File: src/rtl/dual_debounce_tick_if.sv
// Button-side signal bundle for dual_debounce_tick: raw switch inputs in,
// debounced levels, rising-edge ticks and state visibility out.
interface dual_debounce_tick_if;
  logic       sw_a;
  logic       sw_b;
  logic       db_a;
  logic       db_b;
  logic       a_tick;
  logic       b_tick;
  logic [1:0] state_a_tb;
  logic [1:0] state_b_tb;

  modport master (
    output sw_a, sw_b,
    input  db_a, db_b, a_tick, b_tick, state_a_tb, state_b_tb
  );

  modport slave (
    input  sw_a, sw_b,
    output db_a, db_b, a_tick, b_tick, state_a_tb, state_b_tb
  );
endinterface

File: src/rtl/dual_debounce_tick.sv
// Two independent button debouncers: 2-FF synchronizer, stable-count FSM,
// debounced level and a one-clock tick on each debounced press.
module dual_debounce_tick_chan #(
  parameter int DB_CYCLES = 8,
  parameter int CNT_W     = 3
) (
  input  logic       clk,
  input  logic       reset,
  input  logic       sw,
  output logic       db,
  output logic       tick,
  output logic [1:0] state_tb
);
  typedef enum logic [1:0] {
    ZERO  = 2'b00,
    WAIT1 = 2'b01,
    ONE   = 2'b10,
    WAIT0 = 2'b11
  } state_t;

  localparam logic [CNT_W-1:0] LOAD = CNT_W'(DB_CYCLES - 1);

  logic             sync1;
  logic             s;
  state_t           state;
  state_t           state_nx;
  logic [CNT_W-1:0] cnt;
  logic [CNT_W-1:0] cnt_nx;
  logic             tick_nx;

  always_ff @(posedge clk or negedge reset) begin
    if (!reset) begin
      sync1 <= 1'b0;
      s     <= 1'b0;
      state <= ZERO;
      cnt   <= '0;
      tick  <= 1'b0;
    end else begin
      sync1 <= sw;
      s     <= sync1;
      state <= state_nx;
      cnt   <= cnt_nx;
      tick  <= tick_nx;
    end
  end

  // Tick is registered alongside the state so it is high exactly while the
  // first cycle of ONE is visible.
  always_comb begin
    state_nx = state;
    cnt_nx   = cnt;
    tick_nx  = 1'b0;
    case (state)
      ZERO: begin
        if (s) begin
          state_nx = WAIT1;
          cnt_nx   = LOAD;
        end
      end
      WAIT1: begin
        if (!s) begin
          state_nx = ZERO;
        end else if (cnt != '0) begin
          cnt_nx = cnt - CNT_W'(1);
        end else begin
          state_nx = ONE;
          tick_nx  = 1'b1;
        end
      end
      ONE: begin
        if (!s) begin
          state_nx = WAIT0;
          cnt_nx   = LOAD;
        end
      end
      WAIT0: begin
        if (s) begin
          state_nx = ONE;
        end else if (cnt != '0) begin
          cnt_nx = cnt - CNT_W'(1);
        end else begin
          state_nx = ZERO;
        end
      end
      default: state_nx = ZERO;
    endcase
  end

  assign db       = (state == ONE) || (state == WAIT0);
  assign state_tb = state;
endmodule

module dual_debounce_tick #(
  parameter int DB_CYCLES = 8,
  parameter int CNT_W     = 3
) (
  input logic                 clk,
  input logic                 reset,
  dual_debounce_tick_if.slave bus
);
  dual_debounce_tick_chan #(
    .DB_CYCLES(DB_CYCLES),
    .CNT_W    (CNT_W)
  ) u_chan_a (
    .clk     (clk),
    .reset   (reset),
    .sw      (bus.sw_a),
    .db      (bus.db_a),
    .tick    (bus.a_tick),
    .state_tb(bus.state_a_tb)
  );

  dual_debounce_tick_chan #(
    .DB_CYCLES(DB_CYCLES),
    .CNT_W    (CNT_W)
  ) u_chan_b (
    .clk     (clk),
    .reset   (reset),
    .sw      (bus.sw_b),
    .db      (bus.db_b),
    .tick    (bus.b_tick),
    .state_tb(bus.state_b_tb)
  );
endmodule

File: src/flat_wrapper.sv
// flat-port wrapper written by rule: the top's interface ports become plain ports
module dual_debounce_tick_flat 
#(
  parameter int DB_CYCLES = 8,
  parameter int CNT_W     = 3
)
  (clk, reset, bus_sw_a, bus_sw_b, bus_db_a, bus_db_b, bus_a_tick, bus_b_tick, bus_state_a_tb, bus_state_b_tb);
  dual_debounce_tick_if bus_i ();
  input logic clk;
  input logic reset;
  input wire logic [$bits(bus_i.sw_a)-1:0] bus_sw_a;
  input wire logic [$bits(bus_i.sw_b)-1:0] bus_sw_b;
  output wire logic [$bits(bus_i.db_a)-1:0] bus_db_a;
  output wire logic [$bits(bus_i.db_b)-1:0] bus_db_b;
  output wire logic [$bits(bus_i.a_tick)-1:0] bus_a_tick;
  output wire logic [$bits(bus_i.b_tick)-1:0] bus_b_tick;
  output wire logic [$bits(bus_i.state_a_tb)-1:0] bus_state_a_tb;
  output wire logic [$bits(bus_i.state_b_tb)-1:0] bus_state_b_tb;
  assign bus_i.sw_a = bus_sw_a;
  assign bus_i.sw_b = bus_sw_b;
  assign bus_db_a = bus_i.db_a;
  assign bus_db_b = bus_i.db_b;
  assign bus_a_tick = bus_i.a_tick;
  assign bus_b_tick = bus_i.b_tick;
  assign bus_state_a_tb = bus_i.state_a_tb;
  assign bus_state_b_tb = bus_i.state_b_tb;
  dual_debounce_tick #(.DB_CYCLES(DB_CYCLES), .CNT_W(CNT_W)) u_core (.clk(clk), .reset(reset), .bus(bus_i));
endmodule
File: config.mk
export PLATFORM = ihp-sg13g2
export DESIGN_NAME = dual_debounce_tick_flat
export DESIGN_NICKNAME = d
export VERILOG_FILES = /design/src/rtl/dual_debounce_tick_if.sv /design/src/rtl/dual_debounce_tick.sv /design/src/flat_wrapper.sv
export SDC_FILE = /design/constraint.sdc
export NUM_CORES = 1
export LEC_CHECK = 0
export ABC_CLOCK_PERIOD_IN_PS = 900
export BUFFER_PORTS_ARGS = -buffer_cell sg13g2_buf_2
export CELL_PAD_IN_SITES_DETAIL_PLACEMENT = 1
export CELL_PAD_IN_SITES_GLOBAL_PLACEMENT = 2
export CORE_AREA = 20 20 83 86
export CTS_CLUSTER_DIAMETER = 40
export DETAILED_ROUTE_END_ITERATION = 8
export DIE_AREA = 0 0 103 106
export GPL_ROUTABILITY_DRIVEN = 0
export PLACE_DENSITY_LB_ADDON = 0.1
export SETUP_SLACK_MARGIN = 0.02
export SLEW_MARGIN = 10
export SYNTH_ARGS = -nofsm -noshare
export SYNTH_HDL_FRONTEND = slang
export SYNTH_HIERARCHICAL = 1
export SYNTH_SLANG_ARGS = --single-unit
File: constraint.sdc
create_clock -name clk -period 0.9 [get_ports clk]
set_input_delay 0.135 -clock clk [delete_from_list [all_inputs] [get_ports clk]]
set_output_delay 0.135 -clock clk [all_outputs]
set_load 0.01 [all_outputs]
File: ihp-sg13g2_excerpts/config.mk
# Excerpt of ihp-sg13g2/config.mk
# A value set with ?= is a default, which the design's own settings replace.
export DONT_USE_CELLS += \
sg13g2_lgcp_1 \
sg13g2_sighold \
sg13g2_slgcp_1 \
sg13g2_dfrbp_2
export CORE_MARGIN ?= 17.5
export PLACE_DENSITY ?= 0.65
export MIN_ROUTING_LAYER    ?= Metal2
export MAX_ROUTING_LAYER    ?= Metal5
File: ihp-sg13g2_excerpts/tech.lef
# Excerpt of ihp-sg13g2/lef/sg13g2_tech.lef
LAYER Metal2
  TYPE ROUTING ;
  DIRECTION VERTICAL ;
  PITCH 0.48 ;
  WIDTH 0.20 ;
END Metal2
LAYER Metal3
  TYPE ROUTING ;
  DIRECTION HORIZONTAL ;
  PITCH 0.42 ;
  WIDTH 0.20 ;
END Metal3
LAYER Metal4
  TYPE ROUTING ;
  DIRECTION VERTICAL ;
  PITCH 0.48 ;
  WIDTH 0.20 ;
END Metal4
LAYER Metal5
  TYPE ROUTING ;
  DIRECTION HORIZONTAL ;
  PITCH 0.42 ;
  WIDTH 0.20 ;
END Metal5
# Excerpt of ihp-sg13g2/lef/sg13g2_stdcell.lef
SITE CoreSite
  CLASS CORE ;
  SIZE 0.48 BY 3.78 ;
END CoreSite
File: ihp-sg13g2_excerpts/setRC.tcl
# Excerpt of ihp-sg13g2/setRC.tcl
# kohm/um and pF/um, for estimates until the routed wires are extracted.
set_layer_rc -layer Metal2 -resistance 2.53519E-03 -capacitance 1.69121E-04
set_layer_rc -layer Metal3 -resistance 1.54329E-03 -capacitance 1.82832E-04
set_layer_rc -layer Metal4 -resistance 6.31424E-04 -capacitance 1.66454E-04
set_layer_rc -layer Metal5 -resistance 6.84051E-04 -capacitance 8.57431E-05
set_wire_rc -signal -resistance 2.07259E-03 -capacitance 1.73072E-04
set_wire_rc -clock -resistance 2.48603E-03 -capacitance 1.44812E-04
File: ihp-sg13g2_excerpts/cells.lib
/* Excerpt of the cell library that the flow read, with its values unchanged. It holds, for a
   selection of cell families, the type with the most total area after synthesis of run 1. Some
   cells of the worst setup path after synthesis of run 1 are included. Some of that path's arcs
   have their delay table, in full. Of an arc's conditions, only those that set its delay on the
   path are kept. Further tables are examples, with their first few index points only. Everything
   else is left out. */
/* ihp-sg13g2/lib/sg13g2_stdcell_typ_1p20V_25C.lib */
library (sg13g2_stdcell_typ_1p20V_25C) {
  delay_model : table_lookup;
  capacitive_load_unit (1,pf);
  leakage_power_unit : "1pW";
  time_unit : "1ns";
  voltage_unit : "1V";
  nom_temperature : 25;
  nom_voltage : 1.2;
  operating_conditions (sg13g2_stdcell_typ_1p20V_25C) {
    process : 1;
    temperature : 25;
    voltage : 1.2;
  }
  lu_table_template (TIMING_DELAY_7x7ds1) {
    variable_1 : input_net_transition;
    variable_2 : total_output_net_capacitance;
  }
  power_lut_template (passive_POWER_7x1ds1) {
    variable_1 : input_transition_time;
  }
  cell (sg13g2_a21oi_1) {
    area : 9.072;
    cell_leakage_power : 114.477;
    pin (Y) {
      direction : "output";
      function : "!((A1*A2)+B1)";
      max_capacitance : 0.3;
      timing () {
        related_pin : "B1";
        timing_sense : negative_unate;
        timing_type : combinational;
        when : "(A1 * !A2)";
        cell_fall (TIMING_DELAY_7x7ds1) {
          index_1 ("0.0186, 0.0966, 0.174, 0.3294, 0.6408, 1.263, 2.5074");
          index_2 ("0.001, 0.0234, 0.039, 0.0648, 0.108, 0.18, 0.3");
          values ( \
            "0.0222611, 0.0743531, 0.10908, 0.166455, 0.262454, 0.422416, 0.68893", \
            "0.0440485, 0.120523, 0.158282, 0.216673, 0.31273, 0.47274, 0.739557", \
            "0.0556424, 0.155019, 0.199287, 0.263072, 0.361697, 0.521813, 0.78804", \
            "0.0705636, 0.206756, 0.263456, 0.340963, 0.451861, 0.618426, 0.885465", \
            "0.0902977, 0.282609, 0.35997, 0.462048, 0.600134, 0.793414, 1.07854", \
            "0.11463, 0.387467, 0.498386, 0.638619, 0.826027, 1.07259, 1.41312", \
            "0.142128, 0.521548, 0.682962, 0.887897, 1.14802, 1.48885, 1.93339" \
          );
        }
      }
    }
    pin (A1) {
      direction : "input";
      capacitance : 0.00301392;
      rise_capacitance : 0.00298592;
      fall_capacitance : 0.00304192;
    }
    pin (A2) {
      direction : "input";
      capacitance : 0.00304949;
      rise_capacitance : 0.00309582;
      fall_capacitance : 0.00300316;
    }
    pin (B1) {
      direction : "input";
      capacitance : 0.00287829;
      rise_capacitance : 0.0029488;
      fall_capacitance : 0.00280779;
    }
  }
  cell (sg13g2_dfrbpq_1) {
    area : 48.9888;
    cell_leakage_power : 510.516;
    pin (Q) {
      direction : "output";
      function : "IQ";
      max_capacitance : 0.3;
      timing () {
        related_pin : "CLK";
        timing_sense : non_unate;
        timing_type : rising_edge;
        cell_rise (TIMING_DELAY_7x7ds1) {
          index_1 ("0.0186, 0.0966, 0.174, 0.3294, 0.6408, 1.263, 2.5074");
          index_2 ("0.001, 0.0234, 0.039, 0.0648, 0.108, 0.18, 0.3");
          values ( \
            "0.156312, 0.221556, 0.264872, 0.336742, 0.456284, 0.655461, 0.98727", \
            "0.193883, 0.259702, 0.303134, 0.374646, 0.494267, 0.693571, 1.02603", \
            "0.219552, 0.28525, 0.328671, 0.400172, 0.519756, 0.718981, 1.05283", \
            "0.258003, 0.323679, 0.367198, 0.438686, 0.558207, 0.75734, 1.0894", \
            "0.313349, 0.378983, 0.422406, 0.494019, 0.613563, 0.812697, 1.14462", \
            "0.389671, 0.455303, 0.498808, 0.570266, 0.689911, 0.889149, 1.22102", \
            "0.492522, 0.55849, 0.601935, 0.673454, 0.793027, 0.992345, 1.32417" \
          );
        }
      }
    }
    pin (CLK) {
      direction : "input";
      capacitance : 0.00276968;
      rise_capacitance : 0.00296935;
      fall_capacitance : 0.00253673;
      internal_power () {
        rise_power (passive_POWER_7x1ds1) {
          index_1 ("0.0186, 0.0966, 0.174");
          values ( \
            "0.0110468, 0.0106605, 0.0106869" \
          );
        }
      }
    }
    pin (D) {
      direction : "input";
      capacitance : 0.00141962;
      rise_capacitance : 0.00140953;
      fall_capacitance : 0.00142972;
    }
    pin (RESET_B) {
      direction : "input";
      capacitance : 0.00508666;
      rise_capacitance : 0.00509659;
      fall_capacitance : 0.00507838;
    }
    ff (IQ,IQN) {
      clear : "RESET_B'";
      clocked_on : "CLK";
      next_state : "D";
    }
  }
  cell (sg13g2_mux2_2) {
    area : 19.9584;
    cell_leakage_power : 309.292;
    pin (X) {
      direction : "output";
      function : "(!S*A0)+(S*A1)";
      max_capacitance : 0.6;
    }
    pin (A0) {
      direction : "input";
      capacitance : 0.00277208;
      rise_capacitance : 0.00281155;
      fall_capacitance : 0.0027326;
    }
    pin (A1) {
      direction : "input";
      capacitance : 0.00287527;
      rise_capacitance : 0.00291488;
      fall_capacitance : 0.00283566;
    }
    pin (S) {
      direction : "input";
      capacitance : 0.00504218;
      rise_capacitance : 0.0050886;
      fall_capacitance : 0.00499575;
    }
  }
  cell (sg13g2_o21ai_1) {
    area : 9.072;
    cell_leakage_power : 126.64;
    pin (Y) {
      direction : "output";
      function : "!((A1+A2)*B1)";
      max_capacitance : 0.3;
    }
    pin (A1) {
      direction : "input";
      capacitance : 0.00337155;
      rise_capacitance : 0.00346418;
      fall_capacitance : 0.00327892;
    }
    pin (A2) {
      direction : "input";
      capacitance : 0.0033406;
      rise_capacitance : 0.00352754;
      fall_capacitance : 0.00315366;
    }
    pin (B1) {
      direction : "input";
      capacitance : 0.00320963;
      rise_capacitance : 0.00329962;
      fall_capacitance : 0.00311964;
    }
  }
  cell (sg13g2_or2_1) {
    area : 9.072;
    cell_leakage_power : 114.895;
    pin (X) {
      direction : "output";
      function : "(A+B)";
      max_capacitance : 0.3;
    }
    pin (A) {
      direction : "input";
      capacitance : 0.00246875;
      rise_capacitance : 0.0024593;
      fall_capacitance : 0.00247819;
    }
    pin (B) {
      direction : "input";
      capacitance : 0.00229712;
      rise_capacitance : 0.00234896;
      fall_capacitance : 0.00224527;
    }
  }
}
# Use of the excerpt's cells after synthesis of run 1
[synth_cell_usage]
columns = ["cell_type", "n", "total_area_um2"]
rows = [
  ["dfrbpq_1", 16, 783.8],
  ["o21ai_1", 8, 72.6],
  ["a21oi_1", 6, 54.4],
  ["mux2_2", 2, 39.9],
  ["or2_1", 4, 36.3],
  ["other types (8)", 20, 163.2],
  ["all cells", 56, 1150.3],
]

# Worst setup path after synthesis of run 1, arc by arc
# Ideal clock, no wire load.
[synth_path_start]
path_type = "register to register"
launch_clock_arrival_ns = 0.0000
[synth_arcs]
columns = ["cell_type", "pins", "edge_in_out", "input_transition_ns", "output_load_pF", "arc_delay_ns", "t_out_ns"]
rows = [
  ["dfrbpq_1", "CLK->Q", "rise->rise", 0.0000, 0.0233, 0.2123, 0.2123],
  ["xnor2_1", "B->Y", "rise->rise", 0.1029, 0.0231, 0.2170, 0.4293],
  ["a21oi_1", "B1->Y", "rise->fall", 0.2199, 0.0029, 0.0694, 0.4987],
  ["a22oi_1", "B1->Y", "fall->rise", 0.0642, 0.0014, 0.0774, 0.5761],
]
[synth_capture]
arrival_time_ns = 0.5761
required_time_ns = 0.7716
slack_ns = 0.1955

==> results_dict.tcl, run 1 <==
set metrics [dict create \
    drv_fanout 0 \
    tns_ns 0 \
    grt_antenna_before_repair 0 \
    startpoint "u_core/u_chan_a/state_tb[0]" \
    post-dp-hpwl_mm 1.30 \
    fin_crit_sh_pct 84.5 \
    synth_top_area_share_pct 68.1 \
    clkLatencyLatePin_ns 0.18 \
    ioPinCount 12 \
    regArea_um2 784 \
    drtIter0Drc 3 \
    setup_viol 0 \
    num_vias 432 \
    multi_input_area_um2 319 \
    avgSynthCellArea_um2 20.5 \
    clkTransAtPathRegs_ns 0.05 \
    synth_area_leaders "dfrbpq_1 68%, o21ai_1 6.3%, a21oi_1 4.7%" \
    rsz0062_at_grt "no" \
    routed_wl_mm 1.76 \
    drive_gt1_share_pct 26.3 \
    final.setup_skew_ns 0.00348 \
    min_period_ns 0.760 \
    hold_viol_final 0 \
    r2r-start "u_core/u_chan_a/state_tb[0]" \
    drc 0 \
    outcome "complete, no violations" \
    htreeDepth 2 \
    wl_per_cell_um 23.1 \
    die-area_um2 10900 \
    ys_types 13 \
    area_delta_synth_final_pct 15.5 \
    power.density_nw_per_um2 1530 \
    grt_overflow 0 \
    yosysTopAreaCell "dfrbpq_1" \
    ys_seq_area_share_pct 68.1 \
    first_global_vias 493 \
    cts_buffer_depth 2 \
    drt-pass1-iter-count 2 \
    synth_area_um2 1150 \
    drv_cap 0 \
    num-fill-cells 276 \
    worstMarginPinSlew_ns 0.200 \
    grt_usage_pct 2.66 \
    whs_ns 0.0412 \
    cp.arrival_ns 0.82 \
    fmax_ghz 1.32 \
    synth_cells 56 \
    tap_cells 0 \
    total_power_uw 2030 \
    io_buffers 11 \
    slew_viol_final 0 \
    diodes 0 \
    cts_hold_buf 0 \
    cts-buffers-inserted 5 \
    hold_start "bus_sw_b" \
    p_leak_uw 0.151 \
    syn-num-nets 60 \
    die_h_um 106 \
    place_ws_ns 0.0953 \
    setup_ws_ns 0.140 \
    final_cells 76 \
    grt_pass1_wl_mm 3.00 \
    place_inst 69 \
    hold_class "input port to flip-flop" \
    coreArea_um2 3770 \
    viasPerCell 5.68 \
    critPathCaptureType "flip-flop" \
    ys_warn_count 6 \
    nNetsFinal 82 \
    relSlewSlack_pct 92.0 \
    cts_tree "done" \
    start_util_pct 30.5 \
    cts.root.buffer_cell "buf_2" \
    critPathKind "flip-flop to flip-flop" \
    grt_max_degree 9 \
    cts.sinks 16 \
    worst_ir_drop_vdd_mv 6.45 \
    ant_nets 0 \
    worst_setup_path_start_kind "flip-flop" \
    ys_seq_elements 16 \
    fp.dieW_um 103 \
    required_ns 0.96 \
    num_rows 16 \
    critPathMaxFanout 5 \
]
cell families after synthesis:
group | synth area share [%]
xor gates and xnor gates | 2.52
AOI/OAI and AO/OA | 12.9
buffers and inverters | 4.10
and+or+nand+nor | 8.83
DFF | 68.1
muxes | 3.47
cells in the final DEF, fill, tap and decap left out, drive strengths merged:
cell    count
nor2        2
or2         4
a22oi       2
nand2       2
dfrbpq     16
nor3        2
o21ai       8
mux2        2
nor2b       2
inv         6
buf        22
a21oi       6
xnor2       2
through the flow:
| stage | instance area (um2) | util [%] |
|---|---|---|
| 5_1_grt | 1330 | 35.2 |
| 4_1_cts | 1310 | 34.8 |
| 3_5_place_dp | 1270 | 33.6 |
| 2_1_floorplan | 1150 | - |
| 3_3_place_gp | 1270 | 33.6 |
| 6_report | 1330 | 35.2 |
per-layer routing:
| metal | GRT usage, % | vias up | wire length, um |
|---|---|---|---|
| Metal3 | 4.51 | 0 | 806 |
| Metal5 | 0 | - | 0 |
| Metal2 | 6.39 | 193 | 952 |
| Metal1 | - | 239 | - |
| Metal4 | 0 | 0 | 0 |
sequential cells by signal (all words and copies together), names as in the netlist:
register	count
u_core/u_chan_b/s	1
u_core/u_chan_b/sync1	1
u_core/u_chan_a/state_tb	2
u_core/u_chan_a/s	1
u_core/u_chan_b/tick	1
u_core/u_chan_a/sync1	1
u_core/u_chan_a/tick	1
u_core/u_chan_a/cnt	3
u_core/u_chan_b/cnt	3
u_core/u_chan_b/state_tb	2
area by class of cell:
cell class	instances	area share [%]
clock buffer	5	3.42
inverter	6	2.46
timing repair buffer	17	11.1
multi-input combinational	32	24.0
sequential	16	59.0
critical path: stages (launching register included):
cell and delay, ns:
dfrbpq_1 0.23, nor2b_1 0.15, nand2_1 0.10, mux2_2 0.16
Yosys cell counts:
| library cell | count |
|---|---|
| nor2_1 | 2 |
| a22oi_1 | 2 |
| mux2_2 | 2 |
| xnor2_1 | 2 |
| nor3_1 | 2 |
| buf_1 | 2 |
| dfrbpq_1 | 16 |
| nor2b_1 | 2 |
| a21oi_1 | 6 |
| nand2_1 | 2 |
| o21ai_1 | 8 |
| or2_1 | 4 |
| inv_1 | 6 |
where the power goes:
part	switching [uW]	internal [uW]	total [uW]
logic	219	218	437
clock network	147	110	257
registers	126	1210	1340
total	492	1540	2030
worst paths after layout:
kind	end	slack (ns)	depth (start not counted)
min in group asynchronous	u_core/u_chan_a/sync1	0.13	1
max in group asynchronous	u_core/u_chan_a/tick	0.51	2
setup reg to reg	u_core/u_chan_a/state_tb[1]	0.14	3
setup / recovery	u_core/u_chan_a/state_tb[1]	0.14	3
hold / removal	u_core/u_chan_b/sync1	0.04	1
hold reg to reg	u_core/u_chan_a/s	0.20	0
timing repair:
action	4_1_cts	5_1_grt
endpoints found under the setup margin	0	1
setup buffers	0	2
gates resized for setup	0	0
(Power assumes the default switching activity.)
==> run 2, diff against run 1 <==
--- a/config.mk
+++ b/config.mk
@@ -5,7 +5,8 @@
 export SDC_FILE = /design/constraint.sdc
 export NUM_CORES = 1
 export LEC_CHECK = 0
-export ABC_CLOCK_PERIOD_IN_PS = 900
+export ABC_AREA = 1
+export ABC_CLOCK_PERIOD_IN_PS = 800
 export BUFFER_PORTS_ARGS = -buffer_cell sg13g2_buf_2
 export CELL_PAD_IN_SITES_DETAIL_PLACEMENT = 1
 export CELL_PAD_IN_SITES_GLOBAL_PLACEMENT = 2
==> constraint.sdc (replaced) <==
create_clock -name clk -period 0.8 [get_ports clk]
set_input_delay 0.12 -clock clk [delete_from_list [all_inputs] [get_ports clk]]
set_output_delay 0.12 -clock clk [all_outputs]
set_load 0.01 [all_outputs]
==> run 2 against run 1 <==
Against the previous run: count of clock-buffer cells in the layout unchanged; worst hold slack got worse by 0.013 ns; setup slack got worse by 0.027 ns.
==> results_dict.tcl, run 2 <==
set metrics [dict create \
    hold_viol_final 0 \
    p_leak_uw 0.139 \
    ys_seq_area_share_pct 58.5 \
    start_util_pct 35.5 \
    worstMarginPinSlew_ns 0.138 \
    num_rows 16 \
    whs_ns 0.0285 \
    required_ns 0.87 \
    cp.arrival_ns 0.76 \
    fin_crit_sh_pct 86.0 \
    outcome "complete, no violations" \
    cts_setup_buffers 0 \
    post-dp-hpwl_mm 1.52 \
    synthFlopType "dfrbpq_1" \
    ioPinCount 12 \
    r2r_slack_ns 0.11 \
    critPathKind "flip-flop to flip-flop" \
    cts.root.buffer_cell "buf_2" \
    power.density_nw_per_um2 1720 \
    first_global_vias 549 \
    nNetsFinal 104 \
    grt_pass1_wl_mm 3.13 \
    drv_fanout 0 \
    synth_cells 82 \
    cts.sinks 16 \
    multi_input_area_um2 468 \
    wl_per_cell_um 19.1 \
    sw_frac_of_total_pct 28.1 \
    yosysTopAreaCell "dfrbpq_1" \
    num_vias 489 \
    relSlewSlack_pct 94.5 \
    ys_warn_count 6 \
    min_period_ns 0.688 \
    ys_seq_elements 16 \
    rsz0062_at_grt "no" \
    synth_top_area_share_pct 58.5 \
    synth_area_um2 1340 \
    htreeDepth 2 \
    diodes 0 \
    io_buffers 11 \
    drv_cap 0 \
    synth_area_leaders "dfrbpq_1 59%, nand2_1 15%, nand2_2 4.9%" \
    setup_viol 0 \
    tns_ns 0 \
    ys_types 14 \
    fmax_ghz 1.45 \
    critPathCaptureType "flip-flop" \
    place_inst 93 \
    drtIter0Drc 12 \
    fp.dieW_um 103 \
    clkTransAtPathRegs_ns 0.05 \
    tap_cells 0 \
    combPwrFrac_pct 26.3 \
    final_cell_mix "28 x nand2_1, 16 x buf_2, 15 x dfrbpq_1" \
    area_delta_synth_final_pct 11.5 \
    mostFrequentLayoutCell "nand2_1" \
    avgSynthCellArea_um2 16.3 \
    cts-buffers-inserted 5 \
    syn-num-nets 86 \
    regArea_um2 786 \
    netlist_top_cells_count "28 x nand2_1, 16 x dfrbpq_1, 6 x nand2_2, 6 x nor2_1" \
    routed_wl_mm 1.87 \
    drive_gt1_share_pct 34.7 \
    critPathMaxFanout 6 \
    cts_buffer_depth 2 \
    p_switching_uw 723 \
    p_int_uw 1850 \
    grt_usage_pct 2.78 \
    drt-pass1-iter-count 2 \
    final_cells 98 \
    grt_max_degree 9 \
    synth.most_common_cell "nand2_1" \
    coreArea_um2 3770 \
    hold_class "input port to flip-flop" \
    cts_tree "done" \
    final.setup_skew_ns 0.00695 \
    placed_area_um2 1450 \
    die_h_um 106 \
    seq_power_share_pct 62.6 \
    reg_top3 "u_core/u_chan_a/cnt (3), u_core/u_chan_b/cnt (3)" \
    num-fill-cells 281 \
    final_area_um2 1490 \
    grt_antenna_before_repair 0 \
    die-area_um2 10900 \
    worst_ir_drop_vdd_mv 6.25 \
    grt_overflow 0 \
    ant_nets 0 \
    worst_setup_path_start_kind "flip-flop" \
    slew_viol_final 0 \
    clkLatencyLatePin_ns 0.18 \
    p_clk_share_pct 11.1 \
    viasPerCell 4.99 \
    drc 0 \
]
run 2: cell count changes in the layout (fill, tap and decap cells not counted), sizes merged, moves of 4 or more:
cell   change
o21ai      -6
or2        -4
buf        -4
a21oi      -4
inv        +4
nand2     +32
nor2       +8
run 2: worst paths after layout:
path                                              from                     endpoint  cells after the start
setup / recovery           u_core/u_chan_b/state_tb[1]       u_core/u_chan_b/cnt[2]                      4
hold / removal                                bus_sw_b        u_core/u_chan_b/sync1                      1
setup reg to reg           u_core/u_chan_b/state_tb[1]       u_core/u_chan_b/cnt[2]                      4
hold reg to reg                  u_core/u_chan_a/sync1            u_core/u_chan_a/s                      0
max in group asynchronous                        reset         u_core/u_chan_a/tick                      2
min in group asynchronous                        reset  u_core/u_chan_b/state_tb[0]                      1
run 2: stage by stage:
step / setup WS [ns] / total power (uW) / util (%)
after global routing: 0.0346 / 2770 / 39.6
after floorplan: 0.152 / 2090 / -
after detailed placement: 0.0853 / 2320 / 38.3
after CTS: 0.0775 / 2610 / 39.5
after global placement: 0.0898 / 2320 / 38.3
final: 0.112 / 2570 / 39.6
run 2: repair_timing:
item	CTS	global route
hold buffers	0	0
resized for setup	0	1
hold endpoints to repair	0	0
endpoints found under the setup margin	0	1
run 2: routing by layer:
layer | vias up | GRT usage [%] | wire length, um
Metal5 | - | 0 | 0
Metal3 | 0 | 4.74 | 897
Metal2 | 201 | 6.67 | 975
Metal1 | 288 | - | -
Metal4 | 0 | 0 | 0
run 2: layout make-up:
type	count	share of cell area, %
Sequential cell	16	52.6
Timing Repair Buffer	13	8.14
Multi-Input combinational cell	54	31.3
Clock buffer	5	3.04
Inverter	10	4.86
run 2: kinds of logic after synthesis:
family / synth area share, %
simple gates: 27.9
flops: 58.5
buf+inv: 6.50
compound gates: 2.71
xor+xnor: 4.34
run 2: power groups by stage:
stage / Sequential, uW / Clock, uW / Combinational, uW
floorplan: 1600 / 0 / 487
global placement: 1630 / 0 / 697
detailed placement: 1630 / 0 / 694
CTS: 1610 / 298 / 698
global route: 1640 / 330 / 796
finish: 1610 / 287 / 677
run 2: worst max-delay path, stage by stage (launching register included):
cell,delay [ns]
dfrbpq_1,0.25
xor2_1,0.18
nand2b_1,0.08
nand2_1,0.04
nand2_1,0.04
==> run 3, diff against run 2 <==
--- a/config.mk
+++ b/config.mk
@@ -5,7 +5,6 @@
 export SDC_FILE = /design/constraint.sdc
 export NUM_CORES = 1
 export LEC_CHECK = 0
-export ABC_AREA = 1
 export ABC_CLOCK_PERIOD_IN_PS = 800
 export BUFFER_PORTS_ARGS = -buffer_cell sg13g2_buf_2
 export CELL_PAD_IN_SITES_DETAIL_PLACEMENT = 1
==> run 3 against run 2 <==
Against the previous run: sequential cell count unchanged; wire length decreased by 2.9%; register-to-register slack about the same; die area unchanged; non-clock buffer count increased by 10; clock skew decreased by 0.0034 ns; combinational power decreased by 13%; power decreased by 9.2%; maximum frequency decreased by 1.9%; largest cell class unchanged; worst hold slack improved by 0.14 ns; critical path depth unchanged; count of clock-buffer cells in the layout unchanged.
==> results_dict.tcl, run 3 (synthesized netlist as in run 1, its figures left out) <==
set metrics [dict create \
    outcome "complete, no violations" \
    drt-pass1-iter-count 2 \
    htreeDepth 2 \
    critPathSlowestCell "dfrbpq_1" \
    routed_wl_mm 1.82 \
    grt_usage_pct 2.70 \
    clkLatencyLatePin_ns 0.18 \
    clkTransAtPathRegs_ns 0.05 \
    worst_ir_drop_vdd_mv 5.13 \
    utilization_pct 37.0 \
    p_leak_uw 0.146 \
    cts_tree "done" \
    fp.dieW_um 103 \
    cts.sinks 16 \
    coreArea_um2 3770 \
    drive_gt1_share_pct 28.0 \
    cp_slowest_stage_delay_ns 0.22 \
    ioPinCount 12 \
    final.setup_skew_ns 0.00350 \
    cts_setup_buffers 0 \
    placed_area_um2 1310 \
    tap_cells 0 \
    grt_max_degree 8 \
    critPathCaptureType "flip-flop" \
    num_rows 16 \
    wl_per_cell_um 22.2 \
    worst_setup_path_start_kind "flip-flop" \
    ant_nets 0 \
    num_vias 454 \
    drtIter0Drc 27 \
    nNetsFinal 88 \
    cts_buffer_depth 2 \
    grt_overflow 0 \
    post-dp-hpwl_mm 1.34 \
    metal4_length_um 5 \
    viasPerCell 5.54 \
    place_inst 75 \
    path_delay_family "flip-flops" \
    wl_metal3_um 816 \
    required_ns 0.86 \
    drc 0 \
    io_buffers 11 \
    first_global_vias 500 \
    hold_class "input port to asynchronous set/reset pin" \
    startpoint "u_core/u_chan_a/s" \
    r2r-start "u_core/u_chan_a/s" \
    power.density_nw_per_um2 1670 \
    reg_top3 "u_core/u_chan_a/cnt (3), u_core/u_chan_b/cnt (3)" \
    hold_viol_final 0 \
    tns_ns 0 \
    fmax_ghz 1.43 \
    cts.root.buffer_cell "buf_2" \
    metal2Wirelength_um 994 \
    crit_buf_inv 1 \
    fin_crit_sh_pct 87.7 \
    drv_fanout 0 \
    min_period_ns 0.701 \
    grt_antenna_before_repair 0 \
    critPathKind "flip-flop to flip-flop" \
    relSlewSlack_pct 96.1 \
    drv_cap 0 \
    final_area_um2 1400 \
    worstMarginPinSlew_ns 0.0973 \
    path_cells "xnor2_1 > buf_2 > a21oi_1 > a22oi_1" \
    num-fill-cells 271 \
    diodes 0 \
    mostFrequentLayoutCell "buf_2" \
    die-area_um2 10900 \
    grt_pass1_wl_mm 2.94 \
    cp.arrival_ns 0.76 \
    critPathMaxFanout 7 \
    cts-buffers-inserted 5 \
    final_cell_mix "20 x buf_2, 16 x dfrbpq_1, 8 x o21ai_1" \
    final_cells 82 \
    rsz0062_at_grt "no" \
    die_h_um 106 \
    area_delta_synth_final_pct 21.5 \
    slew_viol_final 0 \
    setup_viol 0 \
    start_util_pct 30.5 \
]
## run 3: changes by cell type in the layout (fill, tap and decap cells not counted), sizes merged, moves of 4 or more
cell	previous run	this run
nand2	34	2
buf	18	26
nor2	10	2
o21ai	2	8
a21oi	2	6
inv	10	6
or2	0	4
## run 3: stage by stage
stage / hold WS [ns] / setup slack [ns] / power (uW)
after floorplan: 0.152 / 0.0955 / 1790
after global placement: 0.185 / 0.102 / 2060
after detailed placement: 0.185 / 0.0885 / 2050
after CTS: 0.0133 / 0.0618 / 2350
after global routing: 0.151 / 0.0331 / 2480
final: 0.166 / 0.0987 / 2340
## run 3: per-layer routing
| metal | part of all wire (%) | track usage (%) | up-vias |
|---|---|---|---|
| Metal1 | - | - | 252 |
| Metal5 | 0 | 0 | - |
| Metal3 | 45 | 4.51 | 2 |
| Metal4 | 0.28 | 0 | 0 |
| Metal2 | 55 | 6.57 | 200 |
## run 3: where the power goes
group | switching [uW] | internal [uW] | total [uW]
logic | 306 | 286 | 591
registers | 92.5 | 1360 | 1450
clock network | 169 | 123 | 292
total | 567 | 1770 | 2340
## run 3: final timing paths
path                                                to  slack (ns)  depth (start not counted)
setup / recovery                u_core/u_chan_a/cnt[0]         0.1                          4
hold / removal                   u_core/u_chan_a/sync1        0.17                          1
setup reg to reg                u_core/u_chan_a/cnt[0]         0.1                          4
hold reg to reg                      u_core/u_chan_a/s        0.20                          0
max in group asynchronous  u_core/u_chan_a/state_tb[0]        0.46                          2
min in group clk                     u_core/u_chan_a/s        0.20                          0
## run 3: timing repair
action,CTS,global route
endpoints found under the setup margin,0,3
hold endpoints to repair,0,2
hold buffers,0,2
resized for setup,0,2
## run 3: cell type report
type	count	area, um2	share of cell area, %
clock buffer	5	45.4	3.25
sequential	16	784	56.1
timing repair buffer	23	212	15.2
multi-input combinational	32	323	23.1
inverter	6	32.7	2.34
## run 3: worst register-to-register path, delay by kind of cell (launching register included)
kind	cells	stage delay (ns)
flops	1	0.22
xor+xnor	1	0.10
compound gates	2	0.13
buf+inv	1	0.13
